File: src/rtl/mips_pkg.sv
// Shared definitions for the multicycle MIPS control path.
//   - FSM state encodings (also exported on the debug state port)
//   - Supported opcode constants
//   - ALU operation encodings
//   - op_supported(): true for the opcodes the controller can execute
package mips_pkg;

    typedef enum logic [2:0] {
        StFetch  = 3'd0,
        StDecode = 3'd1,
        StExec   = 3'd2,
        StMem    = 3'd3,
        StWb     = 3'd4
    } ctrl_state_e;

    localparam logic [5:0] OpRtype = 6'b000000;
    localparam logic [5:0] OpLw    = 6'b100011;
    localparam logic [5:0] OpSw    = 6'b101011;
    localparam logic [5:0] OpBeq   = 6'b000100;
    localparam logic [5:0] OpJ     = 6'b000010;
    localparam logic [5:0] OpAddi  = 6'b001000;

    localparam logic [1:0] AluAdd   = 2'b00;
    localparam logic [1:0] AluSub   = 2'b01;
    localparam logic [1:0] AluFunct = 2'b10;

    function automatic logic op_supported(input logic [5:0] op);
        case (op)
            OpRtype, OpLw, OpSw, OpBeq, OpJ, OpAddi: return 1'b1;
            default:                                 return 1'b0;
        endcase
    endfunction

endpackage

File: src/rtl/stall_timer.sv
// Counts consecutive memory-wait cycles and flags an abort on the limit cycle.
//   clk     in  clock
//   reset   in  synchronous active-high reset
//   active  in  controller is in a memory-access state (FETCH or MEM)
//   ready   in  memory completes this cycle
//   expired out this is the STALL_LIMIT-th consecutive not-ready cycle
module stall_timer #(
    parameter int unsigned STALL_LIMIT = 16
) (
    input  logic clk,
    input  logic reset,
    input  logic active,
    input  logic ready,
    output logic expired
);

    logic [7:0] count_q, count_d;

    // count_q holds the number of not-ready cycles already spent, so the
    // limit cycle is the one where it equals STALL_LIMIT-1.
    assign expired = active && !ready && (count_q == 8'(STALL_LIMIT - 1));

    // Any exit from the waiting condition (leaving the state, completing, or
    // aborting back to FETCH) starts the next access from zero.
    always_comb begin
        count_d = count_q;
        if (!active || ready || expired) begin
            count_d = '0;
        end else begin
            count_d = count_q + 8'd1;
        end
    end

    always_ff @(posedge clk) begin
        if (reset) begin
            count_q <= '0;
        end else begin
            count_q <= count_d;
        end
    end

endmodule

File: src/rtl/multicycle_ctrl.sv
// Multicycle MIPS-subset control FSM (FETCH, DECODE, EXEC, MEM, WB).
//   clk, reset                  clock, synchronous active-high reset
//   opcode                      instruction opcode (sampled in DECODE)
//   flag_zero                   ALU zero flag (beq resolution in EXEC)
//   mem_ready                   memory completes this cycle (FETCH/MEM only)
//   pc_write/ir_write/reg_write register enables
//   mem_read/mem_write          memory strobes
//   alu_src/reg_dest/mem_to_reg/branch/jump  datapath selects
//   alu_op                      00 add, 01 sub, 10 funct-decoded
//   state                       current FSM state (debug)
//   instr_done                  one-cycle retire pulse
//   illegal_op/mem_timeout      sticky error flags, cleared only by reset
module multicycle_ctrl
    import mips_pkg::*;
#(
    parameter int unsigned STALL_LIMIT = 16
) (
    input  logic       clk,
    input  logic       reset,
    input  logic [5:0] opcode,
    input  logic       flag_zero,
    input  logic       mem_ready,
    output logic       pc_write,
    output logic       ir_write,
    output logic       reg_write,
    output logic       mem_read,
    output logic       mem_write,
    output logic       alu_src,
    output logic       reg_dest,
    output logic       mem_to_reg,
    output logic       branch,
    output logic       jump,
    output logic [1:0] alu_op,
    output logic [2:0] state,
    output logic       instr_done,
    output logic       illegal_op,
    output logic       mem_timeout
);

    ctrl_state_e state_q, state_d;
    logic [5:0]  op_q, op_d;
    logic        illegal_q, illegal_d;
    logic        timeout_q, timeout_d;
    logic        mem_active;
    logic        expired;

    assign mem_active = (state_q == StFetch) || (state_q == StMem);

    stall_timer #(
        .STALL_LIMIT(STALL_LIMIT)
    ) u_stall_timer (
        .clk    (clk),
        .reset  (reset),
        .active (mem_active),
        .ready  (mem_ready),
        .expired(expired)
    );

    always_comb begin
        state_d    = state_q;
        op_d       = op_q;
        illegal_d  = illegal_q;
        timeout_d  = timeout_q;
        pc_write   = 1'b0;
        ir_write   = 1'b0;
        reg_write  = 1'b0;
        mem_read   = 1'b0;
        mem_write  = 1'b0;
        alu_src    = 1'b0;
        reg_dest   = 1'b0;
        mem_to_reg = 1'b0;
        branch     = 1'b0;
        jump       = 1'b0;
        alu_op     = AluAdd;
        instr_done = 1'b0;

        case (state_q)
            StFetch: begin
                mem_read = 1'b1;
                if (mem_ready) begin
                    ir_write = 1'b1;
                    pc_write = 1'b1;
                    alu_op   = AluAdd;
                    state_d  = StDecode;
                end else if (expired) begin
                    // The strobe stays up through the limit cycle; the
                    // access is dropped by restarting the fetch.
                    timeout_d = 1'b1;
                    state_d   = StFetch;
                end
            end

            StDecode: begin
                op_d = opcode;
                if (op_supported(opcode)) begin
                    state_d = StExec;
                end else begin
                    illegal_d  = 1'b1;
                    instr_done = 1'b1;
                    state_d    = StFetch;
                end
            end

            StExec: begin
                case (op_q)
                    OpRtype: begin
                        alu_src = 1'b0;
                        alu_op  = AluFunct;
                        state_d = StWb;
                    end
                    OpLw, OpSw: begin
                        alu_src = 1'b1;
                        alu_op  = AluAdd;
                        state_d = StMem;
                    end
                    OpAddi: begin
                        alu_src = 1'b1;
                        alu_op  = AluAdd;
                        state_d = StWb;
                    end
                    OpBeq: begin
                        branch     = 1'b1;
                        alu_op     = AluSub;
                        pc_write   = flag_zero;
                        instr_done = 1'b1;
                        state_d    = StFetch;
                    end
                    OpJ: begin
                        jump       = 1'b1;
                        pc_write   = 1'b1;
                        instr_done = 1'b1;
                        state_d    = StFetch;
                    end
                    default: state_d = StFetch;
                endcase
            end

            StMem: begin
                if (op_q == OpLw) begin
                    mem_read = 1'b1;
                end else begin
                    mem_write = 1'b1;
                end
                if (mem_ready) begin
                    if (op_q == OpLw) begin
                        state_d = StWb;
                    end else begin
                        instr_done = 1'b1;
                        state_d    = StFetch;
                    end
                end else if (expired) begin
                    timeout_d = 1'b1;
                    state_d   = StFetch;
                end
            end

            StWb: begin
                reg_write  = 1'b1;
                reg_dest   = (op_q == OpRtype);
                mem_to_reg = (op_q == OpLw);
                instr_done = 1'b1;
                state_d    = StFetch;
            end

            default: state_d = StFetch;
        endcase

        // Reset wins over whatever the current state would drive, so an
        // interrupted instruction has no side effects in the reset cycle.
        if (reset) begin
            pc_write   = 1'b0;
            ir_write   = 1'b0;
            reg_write  = 1'b0;
            mem_read   = 1'b0;
            mem_write  = 1'b0;
            alu_src    = 1'b0;
            reg_dest   = 1'b0;
            mem_to_reg = 1'b0;
            branch     = 1'b0;
            jump       = 1'b0;
            alu_op     = AluAdd;
            instr_done = 1'b0;
        end
    end

    assign state       = reset ? 3'd0 : state_q;
    assign illegal_op  = illegal_q && !reset;
    assign mem_timeout = timeout_q && !reset;

    always_ff @(posedge clk) begin
        if (reset) begin
            state_q   <= StFetch;
            op_q      <= '0;
            illegal_q <= 1'b0;
            timeout_q <= 1'b0;
        end else begin
            state_q   <= state_d;
            op_q      <= op_d;
            illegal_q <= illegal_d;
            timeout_q <= timeout_d;
        end
    end

endmodule

File: config.mk
export PLATFORM = asap7
export DESIGN_NAME = multicycle_ctrl
export DESIGN_NICKNAME = d
export VERILOG_FILES = /design/src/rtl/mips_pkg.sv /design/src/rtl/stall_timer.sv /design/src/rtl/multicycle_ctrl.sv
export SDC_FILE = /design/constraint.sdc
export NUM_CORES = 1
export LEC_CHECK = 0
export BUFFER_PORTS_ARGS = -buffer_cell BUFx2_ASAP7_75t_R
export CORE_MARGIN = 2
export CORE_UTILIZATION = 35
export CORNER = BC
export CTS_BUF_LIST = BUFx8_ASAP7_75t_R
export DETAILED_ROUTE_END_ITERATION = 12
export SYNTH_ARGS = -nofsm -noshare
export SYNTH_HDL_FRONTEND = slang
export SYNTH_SLANG_ARGS = --single-unit
File: constraint.sdc
# times in ps, capacitances in fF
create_clock -name clk -period 223 [get_ports clk]
set_clock_uncertainty 10 [all_clocks]
set_input_delay 44.6 -clock clk [delete_from_list [all_inputs] [get_ports clk]]
set_output_delay 44.6 -clock clk [all_outputs]
set_load 0.5 [all_outputs]
* Yosys cells after proc, flatten, opt, wreduce, memory -nomap -nowiden
Index checks and enable logic that the tools add are counted. W data, S select, Z words.
Operators by class: $add $sub $neg 1, multiply operators 0, div/mod/pow operators 0, $lt $le $gt $ge 0, eq/ne operators 15, shift operators 0, mux-type cells 45, bitwise operators 2, reduce and logical (&&, ||, !) cells 22
Operator list (number):
- $mux W1 | 30
- $eq A6 B6 Y1 const B | 4
- $mux W3 | 5
- $eq A6 B2 Y1 const B | 2
- $eq A6 B3 Y1 const B | 2
- $eq A6 B4 Y1 const B | 2
- $logic_not A6 Y1 | 2
- $pmux W3 S4 | 1
- $reduce_or A2 Y1 | 5
- $add A8 B1 Y8 const B | 1
- $eq A8 B4 Y1 const B | 1
- $eq A3 B2 Y1 const B | 2
- $mux W2 | 3
- $pmux W1 S2 | 3
- $pmux W3 S2 | 1
- $reduce_or A6 Y1 | 1
- $logic_and A1 B1 Y1 | 4
- $pmux W1 S4 | 1
- $pmux W2 S2 | 1
- $eq A3 B1 Y1 const B | 1
- $eq A3 B3 Y1 const B | 1
- $logic_not A1 Y1 | 3
- $logic_not A3 Y1 | 1
- $logic_or A1 B1 Y1 | 3
- 4 further kinds | 5
Storage, ports and cells: flip-flop bits (word level) 19, latch bits 0, bits in writable memories 0, ROM bits 0, word-level logic and storage cells 90, memories 0

* Longest topological paths before layout
Gate-level depths: netlist of the first run.
word-level depth 7, mapped depth 6, gate-level depth less buffers 5

* Modules after synthesis
From an unflattened synthesis of the first run, not the netlist that was laid out.
Unflattened totals: cells, all modules 138, area, all modules 16.680 sq um
Modules (own cells, without submodules):
- multicycle_ctrl | instances 1, cells each 101, area each 11.635 sq um
- stall_timer | instances 1, cells each 37, area each 5.045 sq um

* Least setup slack after synthesis of the first run
OpenSTA, ideal clock, no wires.
kind register to output, start point register op_q[5], end point output port pc_write, arrival 156.6 ps, path slack 11.8 ps, stages on the path, launching flop included 6, path through DFFHQNx1 > AND4x1 > INVx1 > OR5x1 > OA211x2 > NOR2x1
Between the ends: cells in the longest elaborated chain, start to end 4
Ends and longest elaborated chain:
- start: declaration | line multicycle_ctrl.sv:41 | logic [5:0] op_q, op_d;
- start signal: assignment | line multicycle_ctrl.sv:198 | op_q <= op_d;
- $eq A6 B2 Y1 or $eq A6 B3 Y1 (tied branches) | line multicycle_ctrl.sv:105 | case (op_q)
- $pmux W1 S2 * | line multicycle_ctrl.sv:105
- $pmux W1 S2 * | line multicycle_ctrl.sv:77 | case (state_q)
- $mux W1 * | line multicycle_ctrl.sv:170 | if (reset) begin
- end: declaration | line multicycle_ctrl.sv:23 | output logic pc_write,
Mark *: on every way between the ends. The rest lies on a longest branch, timed or not.

* Final worst setup path of the first run
start point register op_q[1], end point output port pc_write
Same word-level chain as after synthesis.

==> results of run 1 <==
-- power by group through the flow --
stage	combinational (W)	clock (W)	sequential [W]
3_5_place_dp	0.0000496	0	0.000143
2_1_floorplan	0.0000319	0	0.000143
4_1_cts	0.0000547	0.000113	0.000139
5_1_grt	0.0000575	0.000116	0.000140
3_3_place_gp	0.0000492	0	0.000143
6_report	0.0000548	0.000112	0.000139
-- cell usage after synthesis (all sizes together) --
master	number
OR5	4
AO32	2
OR2	1
OA211	8
OAI22	1
AND2	8
AND5	2
NAND2	14
AND4	7
BUF	7
MAJ	1
AO21	3
OAI21	2
OR3	6
INV	16
AND3	7
OA21	2
AOI21	2
NOR2	12
DFFHQN	19
OR4	3
XOR2	3
XNOR2	1
-- logic make-up (layout without fill, tap and decap cells) --
family          count (synthesis)  after routing  synth area share, %
compound gates                 20             20                 14.2
xor+xnor                        4              4                 4.06
simple gates                   64             64                 38.0
fa+ha+maj                       1              1                0.831
flops                          19             19                 35.1
buf+inv                        23             65                 7.76
-- critical path: cells and delay by family, from the launching register on --
family | cells | cell delay, ps
flops | 1 | 45
simple gates | 3 | 69
compound gates | 1 | 25
buf+inv | 2 | 19
-- metrics by stage --
step	util (%)	setup WS, ps	cell area [um^2]	power [W]	TNS [ps]
after floorplan	-	11.8	15.8	0.000175	0
after global placement	46.1	8.63	19.8	0.000192	0
after detailed placement	46.1	6.92	19.8	0.000193	0
after CTS	49.2	-26.1	21.2	0.000308	-101
after global routing	49.3	-30.6	21.2	0.000313	-126
final	49.3	-25.0	21.2	0.000306	-93.4
-- routing by layer --
metal	GRT usage (%)	routed length (um)	share of wire, %
M2	7.99	146	43
M7	0	0	0
M4	1.18	22	6.5
M5	1.29	13	3.8
M3	6.98	157	46
M6	0	0	0
-- state kept, by name, indices dropped and copies added (netlist names) --
name                   flops
illegal_q                  1
timeout_q                  1
u_stall_timer.count_q      8
op_q                       6
state_q                    3
-- layout make-up --
class                           instances  area share (%)
Tap cell                               48            6.60
Timing Repair Buffer                   45            17.5
Multi-Input combinational cell         89            43.4
Clock inverter                          1           0.412
Inverter                               16            3.37
Sequential cell                        19            26.3
Clock buffer                            3            2.47
-- worst max path at each step --
| stage | endpoint | depth (start not counted) | slack (ps) |
|---|---|---|---|
| CTS | pc_write | 6 | -26 |
| detailed placement | pc_write | 6 | 7 |
| floorplan | pc_write | 5 | 12 |
| global route | pc_write | 6 | -31 |
| global placement | pc_write | 6 | 9 |
| finish | pc_write | 6 | -25 |
-- repair_timing --
item,4_1_cts,5_1_grt
endpoints found under the setup margin,7,10
setup buffers,6,1
hold endpoints to repair,0,0
gates resized for setup,10,2
pin swaps,11,6
==> flow_summary.yaml, run 1 <==
setup_path:
  rr_worst_depth: 5
  reg2reg_from: "u_stall_timer.count_q[1]$_SDFF_PP0_"
  path_max_fanout: 3
  rrSetupSlack_ps: 27
  critPathLaunch: "op_q[1]$_SDFFE_PP0P_"
  crit_chain: "AND4x1 -> INVx1 -> OR5x1 -> OA211x2 -> NOR2x1 -> BUFx3"
  cp-start-kind: "register"
  worstSetupPathType: "register to primary output"
  r2r-end: "u_stall_timer.count_q[7]$_SDFF_PP0_"
  critPathMaxStageDelay_ps: 45
  crit_arrival_ps: 193
  slowest_stage: "DFFHQNx1"
  cp-end-kind: "primary output"
  cp.required_ps: 168
sta:
  relSlewSlack_pct: 84.2
  setup_violations: 6
  fmax_ghz: 4.03
  drv_slew: 0
  worst_pin_slew_ps: 50.6
  fin_crit_ps: 248
  finalWorstSetupSlack_ps: -25.0
  rsz0062_at_grt: "yes"
  fin_crit_sh_pct: 111
  fin_hold_ws_ps: 21.4
  finalHoldViolCount: 0
status:
  violations: "negative setup slack"
  status: "complete, but fails checks"
detailed_routing:
  ant_nets: 0
  wl_um: 339
  first_pass_iters: 2
  avgViaCountPerCell: 5.73
  wire_per_inst_um: 1.53
  drc: 0
  via_count: 1267
  drt-initial-drc-count: 8
power:
  power_density_nw_per_um2: 14400
  leakagePower_nw: 14.2
  pwr-share-seq_pct: 45.5
  ir_drop_v: 0.00387
  power.internal_w: 0.000228
  clkPwrFrac_pct: 36.6
  p_comb_share_pct: 17.9
  switching_power_w: 0.0000786
  p_sw_share_pct: 25.7
synthesis:
  synth_top_area_share_pct: 35.1
  netlist_area_um2: 15.8
  yosysUniqueCellTypes: 27
  synth.largest_area_cell: "DFFHQNx1"
  ys_seq_elements: 19
  synth.area.top_cells: "DFFHQNx1 (35%), NAND2x1 (7.8%), NOR2x1 (6.6%), OA211x2 (5.9%), AND4x1 (4.5%)"
  yosys_warnings: 1
  synth_seq_area_share_pct: 35.1
  syn_nets: 141
  syn_avg_cell_area_um2: 0.121
  synth_cells: 131
clock_network:
  clk_pin_slew_worst_paths_ps: 12
  cts_tree: "done"
  cts_buffers: 3
  cts_sinks: 19
  h-tree-depth: 1
  clockBufferDepth: 2
  clock_latency_ps: 36
  cts_hold_buffers: 0
  root_buffer: "BUFx8"
finish:
  layout_commonest_cell: "BUFx3"
  regArea_um2: 5.57
  syn_to_final_growth_pct: 34.4
  stdcell_count: 221
  drive_gt1_share_pct: 45.7
  final_cell_mix: "BUFx3 (25), BUFx2 (19), DFFHQNx1 (17)"
  antenna_cells: 0
  multi_input_area_um2: 9.20
  nets: 184
  nFillCells: 234
die:
  rows: 24
  die_x_um: 10.7
  initial_utilization_pct: 36.7
  io_pins: 28
  dieArea_um2: 115
  coreArea_um2: 43.0
  die_y_um: 10.7
global_route:
  grt_pass1_vias: 1217
  grt_max_degree: 14
  grt_pass1_wl_um: 539
  grtUsageTotal_pct: 3.60
  overflow: 0
placement:
  gp_congestion: 0.495
  dpl.hpwl_um: 279
  dp_cells: 212
  portBuffers: 27
run:
  cap_violations: 0
worst_hold_path:
  hold_end: "op_q[4]$_SDFFE_PP0P_"
  hp-start: "opcode[4]"
  hold_class: "input port to register"
  hold_path_depth: 2
Power figures use the tool's default switching activity.
==> run 2, diff against run 1 <==
CORE_UTILIZATION = 50   (was 35)
PLACE_DENSITY = 0.76   (was default)
clock period = 280 ps   (was 223 ps; I/O delays follow)
==> run 2 against run 1 <==
Against the previous run: the run now ends clean; via count fell by 4.3%; clock power shrank 24%; design area shrank 7.4%; highest routed layer unchanged.
==> flow_summary.yaml, run 2 (synthesis gave the netlist of run 1 again) <==
status:
  status: "complete, no violations"
sta:
  fin_crit_sh_pct: 98.3
  setup_violations: 0
  drv_slew: 0
  fmax_ghz: 3.63
  fin_crit_ps: 275
  finalHoldViolCount: 0
  relSlewSlack_pct: 78.9
  worst_pin_slew_ps: 67.7
  finalWorstSetupSlack_ps: 4.89
  fin_hold_ws_ps: 28.3
finish:
  multi_input_area_um2: 9.04
  fin_util_pct: 65.4
  nFillCells: 186
  nets: 173
  drive_gt1_share_pct: 42.0
  layout_commonest_cell: "BUFx2"
  reg.largest.list: "u_stall_timer.count_q: 8 flops, op_q: 6 flops, state_q: 3 flops"
  syn_to_final_growth_pct: 24.5
  largest_register_ffs: 8
  antenna_cells: 0
  regMostFlops: "u_stall_timer.count_q"
  final_cell_mix: "BUFx2 (27), INVx1 (16), DFFHQNx1 (16)"
  regArea_um2: 5.58
  stdcell_area_um2: 19.7
global_route:
  grt_max_degree: 14
  grt_pass1_vias: 1151
  grt_pass1_wl_um: 505
  grtUsageTotal_pct: 4.16
  overflow: 0
die:
  dieArea_um2: 92.5
  die_x_um: 9.62
  rows: 20
  io_pins: 28
  coreArea_um2: 30.0
  die_y_um: 9.62
  initial_utilization_pct: 52.6
worst_hold_path:
  hold_path_depth: 1
  hold_class: "register to register"
  hp-start: "illegal_q$_SDFFE_PP0P_"
  hold_end: "illegal_q$_SDFFE_PP0P_"
detailed_routing:
  wl_um: 315
  drt-initial-drc-count: 27
  ant_nets: 0
  wire_per_inst_um: 1.56
  wl_m2_um: 125
  via_count: 1213
  first_pass_iters: 3
  avgViaCountPerCell: 6.00
  dr_wl_m3_um: 151
  drc: 0
  m4_length_um: 31
power:
  ir_drop_v: 0.00646
  switching_power_w: 0.0000573
  leakagePower_nw: 12.5
  power.internal_w: 0.000176
  p_sw_share_pct: 24.6
  p_comb_share_pct: 15.2
  clkPwrFrac_pct: 36.3
  power_density_nw_per_um2: 11900
  pwr-share-seq_pct: 48.5
clock_network:
  root_buffer: "BUFx8"
  clock_latency_ps: 35
  cts_sinks: 19
  clk_pin_slew_worst_paths_ps: 12
  clockBufferDepth: 2
  cts_tree: "done"
  cts_buffers: 3
  h-tree-depth: 1
setup_path:
  crit_arrival_ps: 209
  cp-end-kind: "primary output"
  reg2reg_from: "u_stall_timer.count_q[0]$_SDFF_PP0_"
  cp.required_ps: 214
  path_max_fanout: 5
  worstSetupPathType: "register to primary output"
  rrSetupSlack_ps: 81
  rr_worst_depth: 5
  cp-start-kind: "register"
  r2r-end: "u_stall_timer.count_q[7]$_SDFF_PP0_"
placement:
  place_ws_ps: 36.1
  portBuffers: 27
  place_area_um2: 18.6
  dpl.hpwl_um: 255
  gp_congestion: 0.510
run:
  cap_violations: 0
==> run 2: worst max path at each step <==
stage	startpoint	to	slack, ps	depth (start not counted)
floorplan	op_q[5]$_SDFFE_PP0P_	pc_write	57	5
global placement	op_q[5]$_SDFFE_PP0P_	pc_write	39	6
detailed placement	op_q[5]$_SDFFE_PP0P_	pc_write	36	6
CTS	op_q[0]$_SDFFE_PP0P_	pc_write	0.8	6
global route	op_q[0]$_SDFFE_PP0P_	pc_write	-1	6
finish	op_q[0]$_SDFFE_PP0P_	pc_write	5	6
==> run 2: cell type report <==
| class | instances | area share, % |
|---|---|---|
| Sequential cell | 19 | 28.4 |
| Inverter | 16 | 3.56 |
| Multi-Input combinational cell | 89 | 46.0 |
| Timing Repair Buffer | 34 | 13.1 |
| Clock buffer | 3 | 2.67 |
| Tap cell | 40 | 5.93 |
| Clock inverter | 1 | 0.297 |
==> run 2: timing repair <==
item,CTS,global route
setup endpoints to repair,1,1
hold buffers,0,0
gates resized for setup,1,3
setup buffers,0,5
==> run 2: worst max-delay path, cell delays in order, from the launching register on <==
cell and delay (ps):
DFFHQNx2 49, AND4x2 33, INVx1 7, OR5x1 39
OA211x2 27, NOR2x1 7, BUFx2 14
==> run 2: power by group through the flow <==
stage	clock network [W]	registers [W]	logic [W]
floorplan	0	0.000114	0.0000254
global placement	0	0.000116	0.0000318
detailed placement	0	0.000116	0.0000320
CTS	0.0000855	0.000113	0.0000321
global route	0.0000890	0.000113	0.0000373
finish	0.0000846	0.000113	0.0000354
==> run 2: metal layers <==
layer / vias up / global-route usage [%] / share of wire [%]
M1: 516 / - / -
M2: 623 / 9.20 / 40
M3: 62 / 7.84 / 48
M4: 12 / 2.07 / 9.8
M5: 0 / 1.19 / 2.2
M6: 0 / 0 / 0
M7: - / 0 / 0
==> run 2: stage by stage <==
stage | setup TNS, ps | total power (W) | cells
floorplan | 0 | 0.000140 | 131
global placement | 0 | 0.000148 | 193
detailed placement | 0 | 0.000148 | 193
CTS | 0 | 0.000231 | 197
global route | -1.32 | 0.000239 | 202
finish | 0 | 0.000233 | 202
